### src/rtl/irq_pkg.sv
// Shared constants for the interrupt arbiter: itype codes, FSM states,
// source indices and the one-hot-to-code helper.
package irq_pkg;

  localparam int NSRC     = 3;
  localparam int SRC_GPIO = 0;
  localparam int SRC_UART = 1;
  localparam int SRC_TIM1 = 2;

  typedef enum logic [3:0] {
    ITYPE_EXE  = 4'b0000,
    ITYPE_GPIO = 4'b0011,
    ITYPE_UART = 4'b0100,
    ITYPE_TIM1 = 4'b0101
  } itype_e;

  typedef enum logic [1:0] {
    ST_IDLE,
    ST_OFFER,
    ST_SERVICE
  } state_e;

  function automatic itype_e code_of(input logic [NSRC-1:0] oh);
    itype_e code;
    code = ITYPE_EXE;
    if (oh[SRC_GPIO])      code = ITYPE_GPIO;
    else if (oh[SRC_UART]) code = ITYPE_UART;
    else if (oh[SRC_TIM1]) code = ITYPE_TIM1;
    return code;
  endfunction

endpackage

### src/rtl/irq_timer.sv
// Periodic TIM1 event source: down-counter reloaded from i_tim_reload,
// one-cycle event each time it reaches zero; a zero reload parks it silently.
module irq_timer (
  input  logic        i_clock,
  input  logic        i_reset,
  input  logic [15:0] i_tim_reload,
  output logic        o_event
);

  logic [15:0] r_count;
  logic        w_zero;

  assign w_zero  = (r_count == 16'd0);
  assign o_event = w_zero && (i_tim_reload != 16'd0);

  always_ff @(posedge i_clock or posedge i_reset) begin
    if (i_reset)
      r_count <= 16'd0;
    else if (w_zero)
      r_count <= i_tim_reload;
    else
      r_count <= r_count - 16'd1;
  end

endmodule

### src/rtl/irq_arbiter.sv
// Fixed-priority interrupt arbiter (GPIO > UART > TIM1) with offer/ack handshake.
// Define IRQ_TIMER_EN to replace the external tim1_req with the internal irq_timer.
module irq_arbiter
  import irq_pkg::*;
(
  input  logic        i_clock,
  input  logic        i_reset,
  input  logic        i_gpio_req,
  input  logic        i_uart_req,
  input  logic        i_tim1_req,
  input  logic [15:0] i_tim_reload,
  input  logic [2:0]  i_irq_en,
  input  logic [2:0]  i_tick,
  input  logic        i_cpu_i,
  output logic [3:0]  o_itype,
  output logic [2:0]  o_pending
);

  state_e          r_state, w_state_next;
  itype_e          r_itype, w_itype_next;
  logic [NSRC-1:0] r_req_prev, r_pending, r_src_oh;
  logic            r_armed, r_cpu_prev, r_tick_zero;
  logic [NSRC-1:0] w_req, w_req_evt, w_src_evt, w_offer, w_win, w_clr;
  logic            w_cpu_rise, w_ack, w_src_en, w_unused;

  assign w_req     = {i_tim1_req, i_uart_req, i_gpio_req};
  // r_armed masks the first edge after reset so a request already high is not an event
  assign w_req_evt = w_req & ~r_req_prev & {NSRC{r_armed}};

`ifdef IRQ_TIMER_EN
  logic w_tim_evt;

  irq_timer u_timer (
    .i_clock      (i_clock),
    .i_reset      (i_reset),
    .i_tim_reload (i_tim_reload),
    .o_event      (w_tim_evt)
  );

  assign w_src_evt = {w_tim_evt, w_req_evt[SRC_UART], w_req_evt[SRC_GPIO]};
  assign w_unused  = w_req_evt[SRC_TIM1];
`else
  assign w_src_evt = w_req_evt;
  assign w_unused  = ^i_tim_reload;
`endif

  always_ff @(posedge i_clock or posedge i_reset) begin
    if (i_reset) begin
      r_req_prev  <= '0;
      r_armed     <= 1'b0;
      r_cpu_prev  <= 1'b0;
      r_tick_zero <= 1'b0;
    end else begin
      r_req_prev  <= w_req;
      r_armed     <= 1'b1;
      r_cpu_prev  <= i_cpu_i;
      r_tick_zero <= (i_tick == 3'd0);
    end
  end

  // Set beats clear so an event coinciding with its own acknowledge survives
  generate
    for (genvar gi = 0; gi < NSRC; gi++) begin : g_pending
      always_ff @(posedge i_clock or posedge i_reset) begin
        if (i_reset)
          r_pending[gi] <= 1'b0;
        else
          r_pending[gi] <= (r_pending[gi] & ~w_clr[gi]) | (w_src_evt[gi] & i_irq_en[gi]);
      end
    end
  endgenerate

  assign w_offer    = r_pending & i_irq_en;
  assign w_win      = w_offer & (~w_offer + 3'd1);
  assign w_cpu_rise = i_cpu_i & ~r_cpu_prev;
  assign w_ack      = w_cpu_rise & r_tick_zero;
  assign w_src_en   = |(r_src_oh & i_irq_en);

  always_ff @(posedge i_clock or posedge i_reset) begin
    if (i_reset) begin
      r_state  <= ST_IDLE;
      r_itype  <= ITYPE_EXE;
      r_src_oh <= '0;
    end else begin
      r_state <= w_state_next;
      r_itype <= w_itype_next;
      if (r_state == ST_IDLE && w_state_next == ST_OFFER)
        r_src_oh <= w_win;
    end
  end

  always_comb begin
    w_state_next = r_state;
    case (r_state)
      ST_IDLE: begin
        if (w_cpu_rise)
          w_state_next = ST_SERVICE;
        else if (!i_cpu_i && (|w_offer))
          w_state_next = ST_OFFER;
      end
      ST_OFFER: begin
        if (!w_src_en)
          w_state_next = ST_IDLE;
        else if (w_ack)
          w_state_next = ST_SERVICE;
      end
      ST_SERVICE: begin
        if (!i_cpu_i)
          w_state_next = ST_IDLE;
      end
      default: w_state_next = ST_IDLE;
    endcase
  end

  always_comb begin
    w_itype_next = ITYPE_EXE;
    w_clr        = '0;
    if (r_state == ST_IDLE && w_state_next == ST_OFFER)
      w_itype_next = code_of(w_win);
    else if (r_state == ST_OFFER && w_state_next == ST_OFFER)
      w_itype_next = code_of(r_src_oh);
    else if (r_state == ST_OFFER && w_state_next == ST_SERVICE)
      w_clr = r_src_oh;
  end

  assign o_itype   = r_itype;
  assign o_pending = r_pending;

endmodule
### config.mk
export PLATFORM = ihp-sg13g2
export DESIGN_NAME = irq_arbiter
export DESIGN_NICKNAME = d
export VERILOG_FILES = /design/src/rtl/irq_pkg.sv /design/src/rtl/irq_timer.sv /design/src/rtl/irq_arbiter.sv
export SDC_FILE = /design/constraint.sdc
export NUM_CORES = 1
export LEC_CHECK = 0
export ABC_AREA = 1
export BUFFER_PORTS_ARGS = -buffer_cell sg13g2_buf_2
export CELL_PAD_IN_SITES_DETAIL_PLACEMENT = 1
export CELL_PAD_IN_SITES_GLOBAL_PLACEMENT = 1
export CORE_MARGIN = 20
export CORE_UTILIZATION = 25
export CTS_CLUSTER_SIZE = 6
export DETAILED_ROUTE_END_ITERATION = 7
export HOLD_SLACK_MARGIN = 0.02
export PLACE_DENSITY_LB_ADDON = 0.1
export SETUP_SLACK_MARGIN = 0.2
export SYNTH_ARGS = -nofsm -noshare
export SYNTH_HDL_FRONTEND = slang
export SYNTH_HIERARCHICAL = 1
export SYNTH_SLANG_ARGS = --single-unit
export TNS_END_PERCENT = 30
### constraint.sdc
create_clock -name i_clock -period 0.8 [get_ports i_clock]
set_input_delay 0.16 -clock i_clock [delete_from_list [all_inputs] [get_ports i_clock]]
set_output_delay 0.16 -clock i_clock [all_outputs]
set_load 0.005 [all_outputs]
==> reports/metrics.yaml, run 1 <==
run_status:
  status: "completed"
yosys:
  syn_area_per_cell_um2: 17.4
  syn_area_um2: 1340
  yosys_warnings: 3
  synth.distinct_cells: 18
  synthesis.instances: 77
  ys_seq_area_share_pct: 62.1
  synth_nets: 105
  ys_ff_latch: 17
critical_path:
  endpoint_kind: "flop"
  r2r_cells: 4
  arrival_ns: 0.87
  rr_endpoint: "r_state[0]"
  r2r_setup_slack_ns: 0.003
  critPathLaunchType: "flop"
  path_cells: "nor2b_2 > nand3_1 > buf_1 > nand2_1"
  critPathKind: "flop to flop"
  path_max_fanout: 6
  r2r_start: "r_state[0]"
  worst_path_largest_cell_delay_ns: 0.20
  crit_start: "r_state[0]"
  crit_slowest_cell: "dfrbpq_2"
  cp_data_required_time_ns: 0.87
floorplan:
  die_x_um: 113
  num_rows: 18
  start_util_pct: 27.0
  die_height_um: 113
  fp.dieArea_um2: 12800
  taps: 0
  core-area_um2: 4960
  pin_count: 35
final_layout:
  fin_nets: 151
  drive_gt1_share_pct: 38.7
  area_growth_pct: 34.8
  antenna_cells: 0
  final_area_um2: 1810
  layout_common_cells: "buf_2 (20), buf_1 (18), inv_1 (12)"
  final_common_cell: "buf_2"
flow_run:
  maxCapViolCount: 0
grt:
  grt_max_degree: 8
  antenna_found_initial: 0
  grt_pass1_wl_um: 4260
  grt_pass1_vias: 707
  grt_use_total_pct: 3.34
  grt.overflow.total: 0
routing:
  vias: 632
  wire_per_inst_um: 21.8
  ant_nets: 0
  drt_pre_antenna_iters: 2
  vias_per_cell: 5.10
  drc: 0
  drt_iter0_markers: 25
  totalWireLength_um: 2700
pwr:
  ir_drop_mv: 7.20
  p_total_mw: 2.39
  power.density_nw_per_um2: 1320
  p_leak_nw: 195
placement:
  place_congestion: 0.504
  hpwl_um: 2120
  place_area_um2: 1650
  port_buffers: 17
  dp_slack_ns: -0.0765
clock_network:
  h-tree-depth: 2
  clock_latency_ns: 0.19
  cts.clk_slew.worst_paths_ns: 0.04
  cts_inserted_buffers: 5
  cts.path.max_buffers: 2
  clock_sinks: 17
  cts_tree: "built"
  clock-root-buffer: "buf_4"
timing:
  finalHoldViolCount: 0
  fin_skew_ns: 0.00592
  worst_slew_pin_slew_ns: 0.158
  drv_fanout: 0
  post-route-period-util_pct: 99.6
  setup_ws_ns: 0.00330
  slew_headroom_pct: 93.7
  setup_viol: 0
  fmax_ghz: 1.26
  rsz0062_at_grt: "true"
  slew_violations: 0
  fin_crit_ns: 0.797
worst_hold_path:
  worstHoldPathCells: 1
  hold_start: "i_tim1_req"
  holdPathEnd: "r_req_prev[2]"
  hold_path_class: "primary input to flop"
## worst max-delay path, delay by kind of cell (launching register included)
kind                   cells  cell delay [ns]
flip-flops                 1             0.20
buffers and inverters      1             0.11
AND/OR/NAND/NOR            3             0.38
## metrics by stage
step	TNS (ns)	std cells	hold slack, ns	utilization, %
4_1_cts	0	121	0.0552	35.8
6_report	0	124	0.0583	36.4
5_1_grt	-0.256	124	0.0432	36.4
3_3_place_gp	-0.200	109	0.258	33.2
2_1_floorplan	0	77	0.192	-
3_5_place_dp	-0.185	109	0.259	33.2
## layer usage
layer   routed length (µm)  track usage, %  vias to the layer above
Metal1                   -               -                      358
Metal2                1510            8.33                      274
Metal3                1190            5.38                        0
Metal4                   0               0                        0
Metal5                   0               0                        -
## synthesized netlist by cell type (all sizes together)
library cell / n / area share, %
nand2: 16 / 9.2
buf: 1 / 0.54
a21oi: 2 / 1.4
nor2b: 2 / 1.6
dfrbpq: 17 / 62
inv: 12 / 5.5
o21ai: 8 / 5.4
tielo: 1 / 0.54
nand3: 6 / 4.1
nor3: 2 / 1.9
nand2b: 1 / 0.68
tiehi: 1 / 0.54
nand4: 8 / 6.5
## flip-flops by register name (all words and copies together) (netlist names)
name,flops
o_pending,3
r_src_oh,3
r_req_prev,3
r_state,2
o_itype,3
r_cpu_prev,1
r_tick_zero,1
r_armed,1
## power by group
group          internal [mW]  switching, mW
registers               1.37         0.0659
clock network          0.241          0.210
logic                  0.232          0.268
total                   1.85          0.544
## how the worst max path moves through the flow
| stage | endpoint | cells after the start |
|---|---|---|
| 3_3_place_gp | r_src_oh[1] | 7 |
| 2_1_floorplan | o_itype[0] | 3 |
| 3_5_place_dp | r_src_oh[1] | 7 |
| 4_1_cts | o_itype[1] | 5 |
| 6_report | r_state[0] | 4 |
| 5_1_grt | r_state[0] | 4 |
## layout make-up
type | count | area [µm²]
clock buffer | 5 | 72.6
timing repair buffer | 40 | 350
multi-input combinational | 45 | 430
sequential | 17 | 849
inverter | 12 | 74.4
clock inverter | 3 | 16.3
tie | 2 | 14.5
fill | 373 | 3160
## logic make-up (layout without fill, tap and decap cells)
group	count (synthesis)	in the layout	share of synthesized area, %
DFF	17	17	62.1
other	2	2	1.08
buffers and inverters	13	60	6.09
and+or+nand+nor	35	35	24.0
AOI/OAI and AO/OA	10	10	6.77
## timing repair
action	in CTS	in global routing
hold endpoints to repair	0	0
gates cloned	0	0
gates resized for setup	5	3
endpoints found under the setup margin	15	17
pin swaps	8	7
hold buffers	0	0
setup buffers	4	3
(Power assumes the default switching activity.)
==> inputs of run 2 (changes only) <==
ABC_CLOCK_PERIOD_IN_PS = 800   (was unset)
CORE_MARGIN = unset   (was 20)
==> run 2 against run 1 <==
The flow now finishes with violations (setup timing). Critical path depth rose by 3. Clock-buffer cell count unchanged. Global-route usage rose by 0.26 points. Worst hold slack improved by 0.0040 ns. Sequential power about the same. Combinational power up 6.4%. Critical path type unchanged.
==> reports/metrics.yaml, run 2 (same netlist as run 1, synthesis figures left out) <==
run_status:
  status: "complete, but fails checks"
  violations: "setup timing"
routing:
  drt_iter0_markers: 50  # +100%
  vias: 650  # +2.8%
  totalWireLength_um: 2730  # +1.1%
  drc: 0  # unchanged
  drt_pre_antenna_iters: 4  # +2
  wire_per_inst_um: 21.7  # -0.53%
  ant_nets: 0  # unchanged
  vias_per_cell: 5.16  # +1.2%
floorplan:
  start_util_pct: 25.6  # -1.4 points
  fp.dieArea_um2: 11700  # -8.6%
  taps: 0  # unchanged
  die_x_um: 108  # -4.4%
  core-area_um2: 5240  # +5.6%
  die_height_um: 108  # -4.4%
  num_rows: 19  # +1
  pin_count: 35  # unchanged
grt:
  grt_pass1_wl_um: 4520  # +6.3%
  grt_use_total_pct: 3.60  # +0.26 points
  antenna_found_initial: 0  # unchanged
  grt.overflow.total: 0  # unchanged
  grt_max_degree: 9  # +1
  grt_pass1_vias: 765  # +8.2%
final_layout:
  drive_gt1_share_pct: 42.1  # +3.4 points
  layout_common_cells: "buf_2 (24), buf_1 (15), inv_1 (12)"
  final_area_um2: 1840  # +1.6%
  multiInputGateArea_um2: 430  # unchanged
  area_growth_pct: 36.9
  fill_cells: 394  # +5.6%
  final_common_cell: "buf_2"
  antenna_cells: 0  # unchanged
  final-seq-area_um2: 849  # unchanged
  fin_nets: 153  # +1.3%
critical_path:
  arrival_ns: 0.89  # +0.02 ns
  path_max_fanout: 3  # -3
  endpoint_kind: "flop"
  critPathKind: "flop to flop"
  cp_data_required_time_ns: 0.88  # about the same
  critPathLaunchType: "flop"
placement:
  hpwl_um: 2110  # -0.27%
  dp_slack_ns: -0.0954  # -0.0189 ns
  port_buffers: 17  # unchanged
  place_congestion: 0.475  # -5.8%
  place_area_um2: 1630  # -0.99%
timing:
  fmax_ghz: 1.24  # -1.5%
  post-route-period-util_pct: 101  # +1.5 points
  worst_slew_pin_slew_ns: 0.225  # +0.0670 ns
  fin_skew_ns: 0.00331  # -0.00260 ns
  finalSetupTns_ns: -0.0157  # -0.0157 ns
  fin_crit_ns: 0.808  # +0.0118 ns
  slew_headroom_pct: 91.0  # -2.7 points
  setup_ws_ns: -0.00846  # -0.0118 ns
  rsz0062_at_grt: "true"
  finalHoldViolCount: 0  # unchanged
  slew_violations: 0  # unchanged
  drv_fanout: 0  # unchanged
  setup_viol: 2  # +2
clock_network:
  cts_hold_buf: 0  # unchanged
  cts.path.max_buffers: 2  # unchanged
  cts.clk_slew.worst_paths_ns: 0.04  # about the same
  clock_latency_ns: 0.19  # about the same
  clock-root-buffer: "buf_4"
  cts_tree: "built"
  clock_sinks: 17  # unchanged
  h-tree-depth: 2  # unchanged
  cts_inserted_buffers: 5  # unchanged
flow_run:
  maxCapViolCount: 0  # unchanged
pwr:
  p_leak_nw: 209  # +7.7%
  power.density_nw_per_um2: 1320  # -0.47%
  p_total_mw: 2.42  # +1.1%
  ir_drop_mv: 7.81  # +8.5%
worst_hold_path:
  hold_path_class: "primary input to flop"
run 2: cell types whose count changed in the layout (fill, tap and decap cells not counted), sizes merged:
| cell | previous run | this run |
|---|---|---|
| buf | 45 | 47 |
run 2: path summary, 6_finish.rpt:
| path | startpoint | endpoint | slack [ns] | depth (start not counted) |
|---|---|---|---|---|
| worst min-delay path | i_tim1_req | r_req_prev[2] | 0.06 | 1 |
| worst max-delay path | r_cpu_prev | r_state[0] | -0.008 | 7 |
| min in group asynchronous | i_reset | o_pending[1] | 0.20 | 2 |
| worst max register to register | r_cpu_prev | r_state[0] | -0.008 | 7 |
| max in group asynchronous | i_reset | o_itype[1] | 0.31 | 3 |
| worst min register to register | o_pending[0] | o_pending[0] | 0.31 | 2 |
run 2: timing repair:
| action | 4_1_cts | 5_1_grt |
|---|---|---|
| setup endpoints to repair | 14 | 17 |
| resized for setup | 5 | 9 |
| setup buffers | 7 | 2 |
| hold endpoints to repair | 0 | 0 |
| pin swaps | 8 | 5 |
| cloned | 0 | 0 |
run 2: where the power goes:
part,switching (mW),internal (mW)
clock network,0.214,0.241
logic,0.271,0.262
registers,0.0571,1.37
total,0.541,1.88
run 2: metal layers:
metal | GRT usage (%) | wire (µm)
Metal5 | 0 | 0
Metal4 | 0 | 23
Metal3 | 5.78 | 1230
Metal2 | 9.02 | 1480
run 2: metrics by stage:
| stage | hold WS, ns | util, % | std cells |
|---|---|---|---|
| finish | 0.0624 | 35.0 | 126 |
| global route | 0.0500 | 35.0 | 126 |
| CTS | 0.0558 | 34.0 | 124 |
| detailed placement | 0.258 | 31.1 | 109 |
| global placement | 0.258 | 31.1 | 109 |
| floorplan | 0.192 | - | 77 |
run 2: cell type report:
type                            instances  area share (%)
Timing Repair Buffer                   42            20.7
Clock buffer                            5            3.95
Tie cell                                2           0.791
Sequential cell                        17            46.2
Multi-Input combinational cell         45            23.4
Clock inverter                          3           0.889
Inverter                               12            4.05
run 2: worst max-delay path: stages, from the launching register on:
cell,delay (ns)
dfrbpq_2,0.19
inv_4,0.02
nand3_1,0.11
buf_2,0.11
nand3_1,0.05
buf_4,0.11
buf_8,0.07
nand2_2,0.03
==> inputs of run 3 (changes only) <==
CORE_ASPECT_RATIO = 1.25   (was unset)
==> run 3 against run 2 <==
Routed wire length down 0.29%. Critical endpoint is now o_pending[1]. Final area down 1.5%. The flow now finishes without violations. Global-route usage down 0.12 points. Cell count unchanged.
==> reports/metrics.yaml, run 3 (same netlist as run 1, synthesis figures left out) <==
run_status:
  status: "completed"
timing:
  post-route-period-util_pct: 97.0  # -4.0 points
  fin_skew_ns: 0.00515  # +0.00184 ns
  slew_headroom_pct: 93.9  # +2.9 points
  worst_slew_pin_slew_ns: 0.153  # -0.0723 ns
  rsz0062_at_grt: "true"
  fmax_ghz: 1.29  # +4.2%
  whs_ns: 0.0629  # +0.000512 ns
  drv_fanout: 0  # unchanged
  setup_viol: 0  # -2
  finalHoldViolCount: 0  # unchanged
  fin_crit_ns: 0.776  # -0.0323 ns
  setup_ws_ns: 0.0238  # +0.0323 ns
  slew_violations: 0  # unchanged
clock_network:
  cts_inserted_buffers: 5  # unchanged
  cts.clk_slew.worst_paths_ns: 0.04  # about the same
  cts_tree: "built"
  clock_latency_ns: 0.19  # about the same
  cts_hold_buf: 0  # unchanged
  cts.path.max_buffers: 2  # unchanged
  clock-root-buffer: "buf_4"
  h-tree-depth: 2  # unchanged
  clock_sinks: 17  # unchanged
flow_run:
  maxCapViolCount: 0  # unchanged
floorplan:
  die_x_um: 101  # -7.1%
  num_rows: 21  # +2
  core-area_um2: 5140  # -1.8%
  die_height_um: 117  # +8.0%
  pin_count: 35  # unchanged
  fp.dieArea_um2: 11700  # +0.27%
  taps: 0  # unchanged
  start_util_pct: 26.1  # +0.48 points
final_layout:
  drive_gt1_share_pct: 38.9  # -3.2 points
  fin_nets: 153  # unchanged
  antenna_cells: 0  # unchanged
  layout_common_cells: "buf_2 (22), buf_1 (19), inv_1 (12)"
  final_common_cell: "buf_2"
  area_growth_pct: 34.9
routing:
  drt_pre_antenna_iters: 3  # -1
  ant_nets: 0  # unchanged
  vias: 638  # -1.8%
  totalWireLength_um: 2720  # -0.29%
  drt_iter0_markers: 30  # -40%
  wire_per_inst_um: 21.6  # -0.29%
  vias_per_cell: 5.06  # -1.8%
  drc: 0  # unchanged
critical_path:
  cp_data_required_time_ns: 0.88  # about the same
  critPathKind: "flop to flop"
  endpoint_kind: "flop"
  r2r_cells: 5  # -2
  critPathLaunchType: "flop"
  arrival_ns: 0.85  # -0.04 ns
  path_max_fanout: 6  # +3
placement:
  hpwl_um: 2110  # -0.26%
  port_buffers: 17  # unchanged
  place_congestion: 0.486  # +2.4%
  dp_slack_ns: -0.0895  # +0.00581 ns
worst_hold_path:
  worstHoldPathCells: 1  # unchanged
  hold_path_class: "primary input to flop"
grt:
  grt_max_degree: 9  # unchanged
  antenna_found_initial: 0  # unchanged
  grt.overflow.total: 0  # unchanged
  grt_pass1_wl_um: 4130  # -8.8%
  grt_use_total_pct: 3.47  # -0.12 points
  grt_pass1_vias: 678  # -11%
pwr:
  ir_drop_mv: 8.68  # +11%
  power.density_nw_per_um2: 1330  # +0.93%
  p_leak_nw: 205  # -2.1%
[run 3: power by group]
part / total [mW] / switching, mW / internal, mW
clock network: 0.454 / 0.213 / 0.241
logic: 0.517 / 0.275 / 0.243
registers: 1.43 / 0.0590 / 1.37
total: 2.40 / 0.547 / 1.86
[run 3: repair_timing]
item,in CTS,in global routing
setup buffers,8,2
endpoints found under the hold margin,0,0
pin swaps,8,7
gates resized for setup,6,2
endpoints found under the setup margin,16,17
[run 3: path summary, 6_finish.rpt]
check	start	to	slack [ns]
worst max-delay path	r_state[0]	o_pending[1]	0.02
worst min-delay path	i_tim1_req	r_req_prev[2]	0.06
worst max register to register	r_state[0]	o_pending[1]	0.02
worst min register to register	o_pending[2]	o_pending[2]	0.31
max in group asynchronous	i_reset	o_itype[2]	0.37
min in group asynchronous	i_reset	o_pending[1]	0.22
[run 3: metal layers]
| layer | vias up | track usage (%) | wire [µm] |
|---|---|---|---|
| Metal4 | 0 | 0 | 19 |
| Metal2 | 269 | 8.98 | 1620 |
| Metal3 | 6 | 5.25 | 1080 |
| Metal5 | - | 0 | 0 |
| Metal1 | 363 | - | - |
[run 3: final cells by class]
cell class | count | area, µm²
fillers | 383 | 3330
flip-flops and latches | 17 | 849
multi-input cells | 45 | 430
repair buffers | 42 | 352
inverters | 12 | 74.4
clock buffers | 5 | 72.6
clock inverters | 3 | 16.3
tie cells | 2 | 14.5
[run 3: per-stage QoR]
stage	utilization, %	power, mW	instance area [µm²]	instances	TNS (ns)
final	35.2	2.40	1810	126	0
after global routing	35.2	2.54	1810	126	-0.134
after global placement	31.6	1.88	1630	108	-0.299
after floorplan	-	1.65	1360	77	0
after detailed placement	31.6	1.88	1630	108	-0.271
after CTS	34.8	2.41	1790	124	0
[run 3: worst max-delay path, cell delays in order, from the launching register on]
cell	delay, ns
dfrbpq_2	0.20
nor2b_2	0.17
buf_1	0.11
nand4_1	0.11
nand2_1	0.05
nand2_1	0.04
